===== src/rtl/dp_ram_pkg.sv =====
// Shared definitions for the LPC/MCU buffer-RAM bridge: FSM encoding and
// byte-lane helpers used by the lane mux.
package dp_ram_pkg;

    typedef enum logic [1:0] {
        ST_IDLE   = 2'd0,
        ST_ACCESS = 2'd1,
        ST_WAIT   = 2'd2,
        ST_ACK    = 2'd3
    } state_t;

    // Logical byte lane (from the byte address) to physical lane in the RAM word.
    function automatic int unsigned phys_lane(input int unsigned lane,
                                              input int unsigned lanes,
                                              input logic        big_endian);
        return big_endian ? (lanes - 1 - lane) : lane;
    endfunction

    // One bit of a one-hot byte-enable vector: set only on the addressed lane.
    function automatic logic be_hit(input int unsigned phys,
                                    input int unsigned lane);
        return phys == lane;
    endfunction

endpackage


===== src/rtl/dp_lane_mux.sv =====
// Byte-port lane steering: one-hot write enable, byte replication for writes
// and byte extraction for reads, all in the configured endianness.
module dp_lane_mux
    import dp_ram_pkg::*;
#(
    parameter  int DATA_W     = 32,
    parameter  int BIG_ENDIAN = 0,
    localparam int LANES      = DATA_W / 8,
    localparam int LB         = $clog2(LANES)
) (
    input  logic [LB-1:0]     i_lane,
    input  logic [7:0]        i_wbyte,
    input  logic [DATA_W-1:0] i_word,
    output logic [LANES-1:0]  o_be,
    output logic [DATA_W-1:0] o_wdata,
    output logic [7:0]        o_rbyte
);

    logic [LB-1:0] w_phys;

    assign w_phys  = LB'(phys_lane(32'(i_lane), LANES, BIG_ENDIAN != 0));
    // The byte lands on every lane; only the enabled lane is actually written.
    assign o_wdata = {LANES{i_wbyte}};

    // Decode the physical lane into byte enables and pick the read byte.
    always_comb begin
        o_be    = '0;
        o_rbyte = '0;
        for (int p = 0; p < LANES; p++) begin
            o_be[p] = be_hit(32'(w_phys), p);
            if (be_hit(32'(w_phys), p)) begin
                o_rbyte = i_word[8*p +: 8];
            end
        end
    end

endmodule


===== src/rtl/dp_ram_bridge.sv =====
// Arbitrated bridge between the byte-wide LPC port (A) and the word-wide MCU
// port (B) onto a single synchronous buffer RAM.
//
//  state     | meaning
//  ----------+-------------------------------------------------------------
//  ST_IDLE   | sample requests, arbitrate, latch the winning access
//  ST_ACCESS | one-cycle RAM strobe (suppressed for out-of-range / empty BE)
//  ST_WAIT   | read only: count down RD_LAT cycles, capture data on the last
//  ST_ACK    | one-cycle ack to the granted port; requests ignored
module dp_ram_bridge
    import dp_ram_pkg::*;
#(
    parameter  int DATA_W     = 32,
    parameter  int DEPTH      = 512,
    parameter  int RD_LAT     = 1,
    parameter  int BIG_ENDIAN = 0,
    parameter  int ARB_RR     = 0,
    localparam int LANES      = DATA_W / 8,
    localparam int LB         = $clog2(LANES),
    localparam int WA_W       = $clog2(DEPTH),
    localparam int ADDR_W     = WA_W + LB
) (
    input  logic              clk_i,
    input  logic              rst_i,
    input  logic              a_req_i,
    input  logic              a_we_i,
    input  logic [15:0]       a_addr_i,
    input  logic [7:0]        a_wdata_i,
    output logic [7:0]        a_rdata_o,
    output logic              a_ack_o,
    output logic              a_err_o,
    input  logic              b_req_i,
    input  logic              b_we_i,
    input  logic [WA_W-1:0]   b_addr_i,
    input  logic [LANES-1:0]  b_be_i,
    input  logic [DATA_W-1:0] b_wdata_i,
    output logic [DATA_W-1:0] b_rdata_o,
    output logic              b_ack_o,
    output logic [WA_W-1:0]   ram_addr_o,
    output logic [DATA_W-1:0] ram_wdata_o,
    output logic [LANES-1:0]  ram_be_o,
    output logic              ram_we_o,
    output logic              ram_re_o,
    input  logic [DATA_W-1:0] ram_rdata_i
);

    state_t            r_state;
    state_t            w_state_nxt;
    logic              r_sel_b;
    logic              r_we;
    logic              r_oor;
    logic              r_rr_ptr;      // 1: B wins the next tie
    logic [WA_W-1:0]   r_addr;
    logic [LB-1:0]     r_lane;
    logic [7:0]        r_a_byte;
    logic [DATA_W-1:0] r_b_wdata;
    logic [LANES-1:0]  r_b_be;
    logic [1:0]        r_lat_cnt;
    logic [7:0]        r_a_rdata;
    logic [DATA_W-1:0] r_b_rdata;

    logic              w_grant_b;
    logic              w_a_oor;
    logic              w_start;
    logic              w_rd_done;
    logic [LANES-1:0]  w_a_be;
    logic [DATA_W-1:0] w_a_wdata;
    logic [7:0]        w_a_rbyte;

    assign w_a_oor   = a_addr_i[15:ADDR_W] != '0;
    assign w_grant_b = b_req_i && (!a_req_i || ((ARB_RR != 0) && r_rr_ptr));
    assign w_start   = (r_state == ST_IDLE) && (a_req_i || b_req_i);
    assign w_rd_done = (r_state == ST_WAIT) && (r_lat_cnt == '0);

    assign a_rdata_o = r_a_rdata;
    assign b_rdata_o = r_b_rdata;

    dp_lane_mux #(
        .DATA_W     (DATA_W),
        .BIG_ENDIAN (BIG_ENDIAN)
    ) u_lane_mux (
        .i_lane  (r_lane),
        .i_wbyte (r_a_byte),
        .i_word  (ram_rdata_i),
        .o_be    (w_a_be),
        .o_wdata (w_a_wdata),
        .o_rbyte (w_a_rbyte)
    );

    // State register.
    always_ff @(posedge clk_i) begin
        if (rst_i) r_state <= ST_IDLE;
        else       r_state <= w_state_nxt;
    end

    // Latch the granted access in IDLE; the RR pointer moves only on a grant.
    always_ff @(posedge clk_i) begin
        if (rst_i) begin
            r_sel_b   <= 1'b0;
            r_we      <= 1'b0;
            r_oor     <= 1'b0;
            r_rr_ptr  <= 1'b0;
            r_addr    <= '0;
            r_lane    <= '0;
            r_a_byte  <= '0;
            r_b_wdata <= '0;
            r_b_be    <= '0;
        end else if (w_start) begin
            r_sel_b  <= w_grant_b;
            r_rr_ptr <= !w_grant_b;
            if (w_grant_b) begin
                r_we      <= b_we_i;
                r_addr    <= b_addr_i;
                r_b_wdata <= b_wdata_i;
                r_b_be    <= b_be_i;
                r_oor     <= 1'b0;
            end else begin
                r_we     <= a_we_i;
                r_addr   <= a_addr_i[ADDR_W-1:LB];
                r_lane   <= a_addr_i[LB-1:0];
                r_a_byte <= a_wdata_i;
                r_oor    <= w_a_oor;
            end
        end
    end

    // Read-latency down-counter; WAIT ends on terminal count zero.
    always_ff @(posedge clk_i) begin
        if (rst_i) begin
            r_lat_cnt <= '0;
        end else if (r_state == ST_ACCESS) begin
            r_lat_cnt <= 2'(RD_LAT - 1);
        end else if ((r_state == ST_WAIT) && (r_lat_cnt != '0)) begin
            r_lat_cnt <= r_lat_cnt - 2'd1;
        end
    end

    // Capture read data for the granted port; out-of-range byte reads give 0xFF.
    always_ff @(posedge clk_i) begin
        if (rst_i) begin
            r_a_rdata <= '0;
            r_b_rdata <= '0;
        end else if (w_rd_done) begin
            if (r_sel_b) r_b_rdata <= ram_rdata_i;
            else         r_a_rdata <= r_oor ? 8'hFF : w_a_rbyte;
        end
    end

    // Next state and the RAM / ack outputs decoded from the current state.
    always_comb begin
        w_state_nxt = r_state;
        ram_addr_o  = '0;
        ram_wdata_o = '0;
        ram_be_o    = '0;
        ram_we_o    = 1'b0;
        ram_re_o    = 1'b0;
        a_ack_o     = 1'b0;
        a_err_o     = 1'b0;
        b_ack_o     = 1'b0;
        unique case (r_state)
            ST_IDLE: begin
                if (a_req_i || b_req_i) w_state_nxt = ST_ACCESS;
            end
            ST_ACCESS: begin
                ram_addr_o  = r_addr;
                ram_wdata_o = r_sel_b ? r_b_wdata : w_a_wdata;
                if (r_we && !r_oor) ram_be_o = r_sel_b ? r_b_be : w_a_be;
                ram_we_o    = r_we && !r_oor && (!r_sel_b || (r_b_be != '0));
                ram_re_o    = !r_we && !r_oor;
                w_state_nxt = r_we ? ST_ACK : ST_WAIT;
            end
            ST_WAIT: begin
                if (r_lat_cnt == '0) w_state_nxt = ST_ACK;
            end
            ST_ACK: begin
                a_ack_o     = !r_sel_b;
                a_err_o     = !r_sel_b && r_oor;
                b_ack_o     = r_sel_b;
                w_state_nxt = ST_IDLE;
            end
            default: w_state_nxt = ST_IDLE;
        endcase
    end

endmodule


===== config.mk =====
export PLATFORM = ihp-sg13g2
export DESIGN_NAME = dp_ram_bridge
export DESIGN_NICKNAME = d
export VERILOG_FILES = /design/src/rtl/dp_ram_pkg.sv /design/src/rtl/dp_lane_mux.sv /design/src/rtl/dp_ram_bridge.sv
export SDC_FILE = /design/constraint.sdc
export NUM_CORES = 1
export LEC_CHECK = 0
export ABC_AREA = 1
export BUFFER_PORTS_ARGS = -buffer_cell sg13g2_buf_2
export CORE_MARGIN = 24
export CORE_UTILIZATION = 25
export DETAILED_ROUTE_END_ITERATION = 10
export SETUP_SLACK_MARGIN = 0.1
export SYNTH_ARGS = -nofsm -noshare
export SYNTH_HDL_FRONTEND = slang
export SYNTH_SLANG_ARGS = --single-unit

===== constraint.sdc =====
create_clock -name clk_i -period 1 [get_ports clk_i]
set_input_delay 0.15 -clock clk_i [delete_from_list [all_inputs] [get_ports clk_i]]
set_output_delay 0.15 -clock clk_i [all_outputs]
set_load 0.01 [all_outputs]

==> qor.yml, run 1 <==
crit_start: "r_state[0]"
place.gp.congestion: 0.583
path_clk_slew_ns: 0.03
cts_buffers: 17
crit_path_max_fanout: 3
port_buffers: 196
hold_class: "in2reg"
multi_input_area_sq_um: 4650
area_growth_pct: 58.2
mostFrequentLayoutCells: "217 x buf_2, 102 x tiehi, 99 x dfrbpq_1, 83 x nor2_2, 71 x a21oi_1"
first_pass_iters: 4
yosys.area_share.simple_pct: 28.4
drtIter0Drc: 254
max_freq_ghz: 0.829
wirelength_mm: 30.6
critPathMostFrequentCell: "buf_1"
fp.dieW_um: 250
synth_compound_area_share_pct: 13.5
track_usage_pct: 6.43
synth_largest_area_cell: "dfrbpq_1"
cts_buffer_depth: 2
cp-endpoint: "r_lat_cnt[1]"
setup_viol: 151
fin_crit_ns: 1.21
antenna_left: 0
synth_seq_cells: 102
violations: "max-fanout violations, negative setup slack"
tightest_slew_ns: 0.289
tns_ns: -15.43
fin_crit_sh_pct: 121
setup_ws_ns: -0.206
yosys_warnings: 1
synth_area_sq_um: 10200
syn_area_per_cell_sq_um: 15.3
muxShareOfSynthArea_pct: 0
grt-ovfl-total: 0
slew_headroom_pct: 88.5
grt_pass1_wl_mm: 44.1
p_switching_uw: 2330
required_ns: 1.17
synth_comb_area_leader: "simple AND/OR/NAND/NOR gates"
metal2_usage_pct: 15.4
clkSinkCount: 102
start_kind: "register"
grtUsagemetal4_pct: 0.0139
layout-drive-gt1-share_pct: 45.4
dp_hpwl_mm: 24.6
synth-xor-area-share_pct: 0
core_area_sq_um: 39600
cts_root_buf: "buf_8"
worstSetupPathType: "reg2reg"
hold_viol_final: 0
whs_path_depth: 3
rows: 52
syn_inst: 668
initial_core_util_pct: 25.7
crit_arrival_ns: 1.38
yosysSeqAreaShare_pct: 49.0
antenna_found_initial: 0
reg2reg_depth: 14
end_kind: "register"
placement.cell_area_sq_um: 13400
synth_top_area_share_pct: 49.0
regToRegSetupSlack_ns: -0.21
drv_fanout: 1
leakage_uw: 1.59
seqCellArea_sq_um: 5000
synth.distinct_cells: 21
slowest_stage: "dfrbpq_2"
status: "finished, violations left"
mostFrequentLayoutCell: "buf_2"
synth.area.top_cells: "dfrbpq_1 49%, a21oi_1 8.3%, nor2_2 7.0%"
final_max_slew_viol_count: 0
r2r_start: "r_state[0]"
htree_levels: 4
rsz0062_at_grt: "yes"
p_int_uw: 9320
grt_max_degree: 17
vias: 5497
diodes: 0
ir_drop_v: 0.0156
fillers: 2510
sw_frac_of_total_pct: 20.0
clk_latency_ns: 0.30
cts.hold.buffers_added: 0
finClkSkew_ns: 0.00290
power_frac_comb_pct: 16.7
first_global_vias: 5886
grt_busiest_layer: "Metal2"
use_metal3_pct: 10.8
reg2reg_to: "r_lat_cnt[1]"
cts_tree: "done"
post-route-drc-count: 0
ios: 197
cap_violations: 0
crit_path_cell_trace: "inv_2 > nor2_2 > buf_1 > buf_1 > buf_1 > buf_2 > buf_2 > buf_2 > buf_1 > buf_1 > buf_1 > nor2_2 > nand2_2 > a21oi_2"
seqPwrFrac_pct: 51.4
vias_per_cell: 5.00
nWellTaps: 0
post_drt_wl_per_cell_um: 27.8
die_y_um: 250
final_area_sq_um: 16100
p_per_area_nw_per_um2: 721
cpPeakStageDelay_ns: 0.19
layout.nets: 1198
die-area_sq_um: 62500
pwr-share-clk_pct: 31.8
## synthesized netlist by cell type
cell type,instances
buf_1,14
nand2b_1,10
buf_4,7
nor3_1,18
inv_8,1
buf_16,3
inv_1,55
nor2b_1,34
tiehi,1
inv_4,1
nand2_1,90
inv_2,2
nor2_1,41
buf_2,19
o21ai_1,59
a21oi_1,93
nor2_2,66
nand3_1,19
nor3_2,30
buf_8,3
dfrbpq_1,102
## power groups by stage
stage	clock [uW]	combinational (uW)	sequential, uW
3_3_place_gp	0	1390	6030
3_5_place_dp	0	1400	6030
6_report	3710	1950	5990
2_1_floorplan	0	692	6000
5_1_grt	3980	2120	6000
4_1_cts	3830	1830	5980
## registers in the layout (all words and copies together) (netlist names)
register	flops
r_sel_b	1
r_lat_cnt	2
b_rdata_o	32
r_oor	1
r_we	1
r_addr	9
r_b_wdata	32
r_lane	2
r_a_byte	8
r_state	2
r_b_be	4
a_rdata_o	8
## cells by family after synthesis
family / count (synthesis)
AOI/OAI and AO/OA: 152
buffers and inverters: 105
DFF: 102
other: 1
and+or+nand+nor: 308
## layer usage
layer,wire length (um),part of all wire (%)
Metal5,7,0.023
Metal4,686,2.2
Metal3,14000,46
Metal2,15800,52
## cell type report
type	instances	share of cell area (%)
Multi-Input combinational cell	460	28.8
Timing Repair Buffer	349	28.3
Inverter	59	2.30
Clock inverter	10	0.337
Tie cell	102	4.59
Clock buffer	17	4.64
Sequential cell	102	31.0
## repair_timing
item / CTS / global route
resized for setup: 154 / 58
setup endpoints to repair: 134 / 152
setup buffers: 40 / 11
pin swaps: 41 / 24
## worst max-delay path: cells and delay by family, from the launching register on
family	cells	cell delay (ns)
AND/OR/NAND/NOR	3	0.18
AO/OA/AOI/OAI	1	0.07
buffers and inverters	10	0.67
flip-flops	1	0.19
## metrics by stage
stage          worst slack (ns)  utilization, %  instances  total power [uW]  hold slack (ns)
3_3_place_gp           -0.00278            33.7       1020              7410            0.267
5_1_grt                  -0.279            40.7       1099             12100           0.0145
4_1_cts                  -0.195            39.6       1088             11600           0.0165
6_report                 -0.206            40.7       1099             11600           0.0455
3_5_place_dp             -0.147            33.8       1021              7440            0.279
2_1_floorplan             0.121               -        769              6700            0.254
## worst min path at each step
stage	endpoint	slack, ns	startpoint
finish	b_rdata_o[2]	0.05	ram_rdata_i[2]
global placement	r_lat_cnt[1]	0.27	r_lat_cnt[1]
floorplan	r_lat_cnt[1]	0.25	r_lat_cnt[1]
global route	r_b_wdata[0]	0.01	b_wdata_i[0]
detailed placement	r_a_byte[3]	0.28	r_a_byte[3]
CTS	b_rdata_o[2]	0.02	ram_rdata_i[2]
No activity file was read; power rests on OpenSTA's default activity.
==> inputs of run 2 (changes only) <==
--- a/config.mk
+++ b/config.mk
@@ -7,9 +7,12 @@
 export LEC_CHECK = 0
 export ABC_AREA = 1
 export BUFFER_PORTS_ARGS = -buffer_cell sg13g2_buf_2
+export CELL_PAD_IN_SITES_DETAIL_PLACEMENT = 0
+export CELL_PAD_IN_SITES_GLOBAL_PLACEMENT = 2
 export CORE_MARGIN = 24
 export CORE_UTILIZATION = 25
 export DETAILED_ROUTE_END_ITERATION = 10
+export PLACE_DENSITY_LB_ADDON = 0.1
 export SETUP_SLACK_MARGIN = 0.1
 export SYNTH_ARGS = -nofsm -noshare
 export SYNTH_HDL_FRONTEND = slang
==> run 2 against run 1 <==
The run still ends with max-fanout violations, negative setup slack unresolved. First-iteration DRC count is 46% lower. Worst setup slack improved by 0.023 ns. Maximum frequency up 1.9%. Die area unchanged. Utilization shrank 0.76 points. Power about the same. Global-route usage is 0.11 points higher. Routed wire length up 1.5%. Hold slack worse by 0.0061 ns. Design area is 1.9% lower. Critical path depth down 7. Highest routed layer is now Metal4.
==> qor.yml, run 2 (synthesis results as in run 1) <==
status: "finished, violations left"
violations: "max-fanout violations, negative setup slack"
leakage_uw: 1.58
place.gp.congestion: 0.559
post-route-drc-count: 0
clk_latency_ns: 0.31
grt_busiest_layer: "Metal2"
die-area_sq_um: 62500
p_per_area_nw_per_um2: 734
tns_ns: -8.54
drv_fanout: 1
place_inst: 1034
hold_class: "in2reg"
dp_hpwl_mm: 25.4
cap_violations: 0
fin_crit_sh_pct: 118
worstSetupPathType: "reg2out"
required_ns: 0.85
port_buffers: 196
cts_tree: "done"
antenna_left: 0
nWellTaps: 0
mostFrequentLayoutCell: "buf_2"
reg2reg_to: "a_rdata_o[4]"
crit_path_max_fanout: 8
initial_core_util_pct: 25.7
layout-drive-gt1-share_pct: 44.5
ir_drop_v: 0.0215
max_freq_ghz: 0.845
setup_ws_ns: -0.184
first_pass_iters: 4
r2r_start: "r_state[0]"
fp.dieW_um: 250
grtUsagemetal4_pct: 0.0836
core_area_sq_um: 39600
slew_headroom_pct: 89.4
grt_max_degree: 17
vias: 5327
finClkSkew_ns: 0.0109
reg2reg_depth: 10
hold_viol_final: 0
metal2_usage_pct: 15.1
cts_root_buf: "buf_8"
crit_start: "r_state[0]"
drtIter0Drc: 137
area_growth_pct: 55.3
hp-start: "ram_rdata_i[29]"
regToRegSetupSlack_ns: -0.05
vias_per_cell: 4.89
ios: 197
cp-endpoint: "ram_wdata_o[21]"
crit_arrival_ns: 1.03
cts_buffers: 17
cts_buffer_depth: 2
use_metal3_pct: 11.4
grt-ovfl-total: 0
start_kind: "register"
tightest_slew_ns: 0.266
setup_viol: 108
mostFrequentLayoutCells: "212 x buf_2, 102 x tiehi, 97 x dfrbpq_1, 77 x nand2_1, 73 x nor2_2"
die_y_um: 250
wirelength_mm: 31.0
fillers: 2613
end_kind: "output port"
path_clk_slew_ns: 0.03
first_global_vias: 5950
rows: 52
clkSinkCount: 102
rsz0062_at_grt: "yes"
layout.nets: 1188
post_drt_wl_per_cell_um: 28.5
fin_crit_ns: 1.18
htree_levels: 4
track_usage_pct: 6.54
final_max_slew_viol_count: 0
grt_pass1_wl_mm: 44.4
diodes: 0
antenna_found_initial: 0
final_cells: 1089
[run 2: cell types whose count changed in the layout (fill, tap and decap cells not counted), moves of 4 or more]
cell,delta
nand2_2,-20
nor2b_2,+6
buf_2,-5
nor3_2,+4
nor2_2,-10
nor2_1,+10
nor2b_1,-6
buf_16,-7
a21oi_1,-14
nor3_1,-4
nand2_1,+20
a21oi_2,+14
[run 2: how the worst min path moves through the flow]
stage,cells past startpoint,end,slack (ns)
6_report,3,b_rdata_o[29],0.04
5_1_grt,3,b_rdata_o[14],0.002
4_1_cts,2,b_rdata_o[3],0.01
3_5_place_dp,2,r_lat_cnt[1],0.28
3_3_place_gp,2,r_lat_cnt[1],0.27
2_1_floorplan,2,r_lat_cnt[1],0.25
[run 2: worst max-delay path: stages (launching register included)]
cell and delay, ns:
dfrbpq_2 0.19, inv_2 0.03, nor2_2 0.09, inv_4 0.09, buf_16 0.10, buf_16 0.08, a21oi_2 0.06, buf_2 0.10
[run 2: cell type report]
type | count | area [sq um] | area share [%]
clock buffers | 17 | 749 | 4.73
tie cells | 102 | 740 | 4.67
clock inverters | 10 | 54.4 | 0.344
inverters | 59 | 372 | 2.35
flip-flops and latches | 102 | 5010 | 31.6
repair buffers | 339 | 4250 | 26.8
multi-input cells | 460 | 4670 | 29.5
[run 2: per-stage QoR]
step / hold WS, ns / setup WS, ns / area [sq um] / total power (uW) / utilization (%)
2_1_floorplan: 0.254 / 0.121 / 10900 / 6700 / -
5_1_grt: 0.00247 / -0.263 / 15800 / 12100 / 40.0
6_report: 0.0394 / -0.184 / 15800 / 11600 / 40.0
3_5_place_dp: 0.276 / -0.0248 / 13400 / 7450 / 33.7
4_1_cts: 0.0101 / -0.229 / 15700 / 11700 / 39.6
3_3_place_gp: 0.267 / -0.0341 / 13400 / 7450 / 33.7
[run 2: repair_timing]
action | CTS | global route
setup buffers | 23 | 4
endpoints found under the hold margin | 0 | 1
pin swaps | 15 | 9
endpoints found under the setup margin | 144 | 150
hold buffers | 0 | 1
gates resized for setup | 179 | 16
[run 2: power breakdown]
part           total (uW)  switching (uW)  internal (uW)
combinational        1910             914           1000
clock                3730            1310           2430
sequential           5980             105           5880
[run 2: routing by layer]
metal	share of wire (%)	routed length, um
Metal4	0.85	264
Metal2	52	16100
Metal3	47	14700
Metal5	0	0
==> inputs of run 3 (changes only) <==
--- a/config.mk
+++ b/config.mk
@@ -10,7 +10,7 @@
 export CELL_PAD_IN_SITES_DETAIL_PLACEMENT = 0
 export CELL_PAD_IN_SITES_GLOBAL_PLACEMENT = 2
 export CORE_MARGIN = 24
-export CORE_UTILIZATION = 25
+export CORE_UTILIZATION = 32
 export DETAILED_ROUTE_END_ITERATION = 10
 export PLACE_DENSITY_LB_ADDON = 0.1
 export SETUP_SLACK_MARGIN = 0.1
==> run 3 against run 2 <==
Critical path type unchanged. Via count rose by 2.4%. Sequential cell count is the same. The run still ends with max-fanout violations, negative setup slack unresolved. Critical path depth rose by 1. Global-route usage rose by 1.2 points. Cell count rose by 0.28%. First-iteration DRC count up 61%. Clock skew is 0.0075 ns lower. Sequential power barely moved. Worst setup slack lost 0.098 ns. Combinational power decreased by 7%. Highest routed layer unchanged. Hold slack better by 0.0024 ns. Design area fell by 3.0%.
==> qor.yml, run 3 (synthesis results as in run 1) <==
hold_class: "in2reg"
cpPeakStageDelay_ns: 0.19
cts_buffer_depth: 2
setup_viol: 150
grt-ovfl-total: 0
mostFrequentLayoutCells: "220 x buf_2, 102 x tiehi, 99 x dfrbpq_1, 84 x nand2_1, 75 x a21oi_1"
drv_fanout: 1
fin_crit_sh_pct: 128
area_growth_pct: 50.5
ir_drop_v: 0.0203
vias: 5456
finClkSkew_ns: 0.00344
first_global_vias: 5960
nWellTaps: 0
post_drt_wl_per_cell_um: 27.2
die_y_um: 227
cts_root_buf: "buf_8"
violations: "max-fanout violations, negative setup slack"
tightest_slew_ns: 0.261
antenna_found_initial: 0
grt_pass1_wl_mm: 43.5
fillers: 1886
end_kind: "output port"
tns_ns: -26.40
worstSetupPathType: "reg2out"
layout.nets: 1191
antenna_left: 0
slowest_stage: "dfrbpq_2"
path_clk_slew_ns: 0.03
rsz0062_at_grt: "yes"
drtIter0Drc: 220
final_core_util_pct: 49.6
die-area_sq_um: 51300
mostFrequentLayoutCell: "buf_2"
multi_input_area_sq_um: 4530
track_usage_pct: 7.70
wirelength_mm: 29.7
hold_viol_final: 0
seqCellArea_sq_um: 5000
crit_path_cell_trace: "inv_2 > nor2_2 > buf_1 > inv_2 > buf_8 > buf_8 > a21oi_1 > buf_2"
rows: 46
dp_hpwl_mm: 24.3
ios: 197
initial_core_util_pct: 32.9
start_kind: "register"
vias_per_cell: 5.00
required_ns: 0.85
fin_crit_ns: 1.28
regToRegSetupSlack_ns: -0.28
core_area_sq_um: 31000
layout-drive-gt1-share_pct: 40.9
status: "finished, violations left"
first_pass_iters: 4
crit_path_max_fanout: 8
pre_cts_ws_ns: -0.0436
post-route-drc-count: 0
setup_ws_ns: -0.282
p_per_area_nw_per_um2: 747
port_buffers: 196
htree_levels: 4
slew_headroom_pct: 89.6
cap_violations: 0
diodes: 0
cts_tree: "done"
fp.dieW_um: 227
holdWs_ns: 0.0418
clk_latency_ns: 0.30
max_freq_ghz: 0.780
grt_max_degree: 17
cts_buffers: 17
crit_arrival_ns: 1.13
final_max_slew_viol_count: 0
clkSinkCount: 102
leakage_uw: 1.07
place.gp.congestion: 0.570
run 3: cell count changes in the layout (fill, tap and decap cells not counted), moves of 5 or more:
cell,delta
buf_8,-5
buf_1,+10
nand2_1,+7
buf_16,-7
a21oi_1,+18
nor2b_1,+6
buf_2,+8
a21oi_2,-18
nor2b_2,-6
nand2_2,-7
run 3: final timing paths:
check | start | depth (start not counted) | endpoint
max | r_state[0] | 8 | ram_wdata_o[27]
min | ram_rdata_i[16] | 3 | b_rdata_o[16]
max reg2reg | r_state[0] | 16 | r_lat_cnt[0]
min reg2reg | r_lat_cnt[1] | 2 | r_lat_cnt[1]
run 3: power by group:
part           internal (uW)  switching, uW  total [uW]
logic                    883            890        1770
registers               5880            102        5980
clock network           2430           1290        3710
total                   9190           2280       11500
run 3: worst max-delay path, delay by kind of cell (launching register included):
| family | cells | cell delay [ns] |
|---|---|---|
| buf+inv | 6 | 0.51 |
| flops | 1 | 0.19 |
| compound gates | 1 | 0.08 |
| simple gates | 1 | 0.06 |
run 3: metal layers:
layer,up-vias,track usage (%),wire length (um)
Metal5,-,0,0
Metal4,0,0,413
Metal3,76,12.7,13500
Metal2,2385,18.7,15900
Metal1,2995,-,-
run 3: metrics by stage:
stage                     instances  total power [uW]  instance area [sq um]
after floorplan                 769              6700                  10900
after CTS                      1081             11400                  15000
after detailed placement       1023              7390                  13200
after global routing           1092             11900                  15400
after global placement         1023              7370                  13200
final                          1092             11500                  15400
run 3: timing repair:
| action | CTS | global route |
|---|---|---|
| hold buffers | 0 | 0 |
| pin swaps | 22 | 16 |
| resized for setup | 109 | 36 |
| setup buffers | 31 | 11 |
| endpoints found under the setup margin | 145 | 151 |
run 3: layout make-up:
| type | count | area share, % |
|---|---|---|
| Tie cell | 102 | 4.82 |
| Clock inverter | 10 | 0.354 |
| Timing Repair Buffer | 342 | 25.5 |
| Clock buffer | 17 | 4.88 |
| Multi-Input combinational cell | 460 | 29.5 |
| Inverter | 59 | 2.40 |
| Sequential cell | 102 | 32.6 |
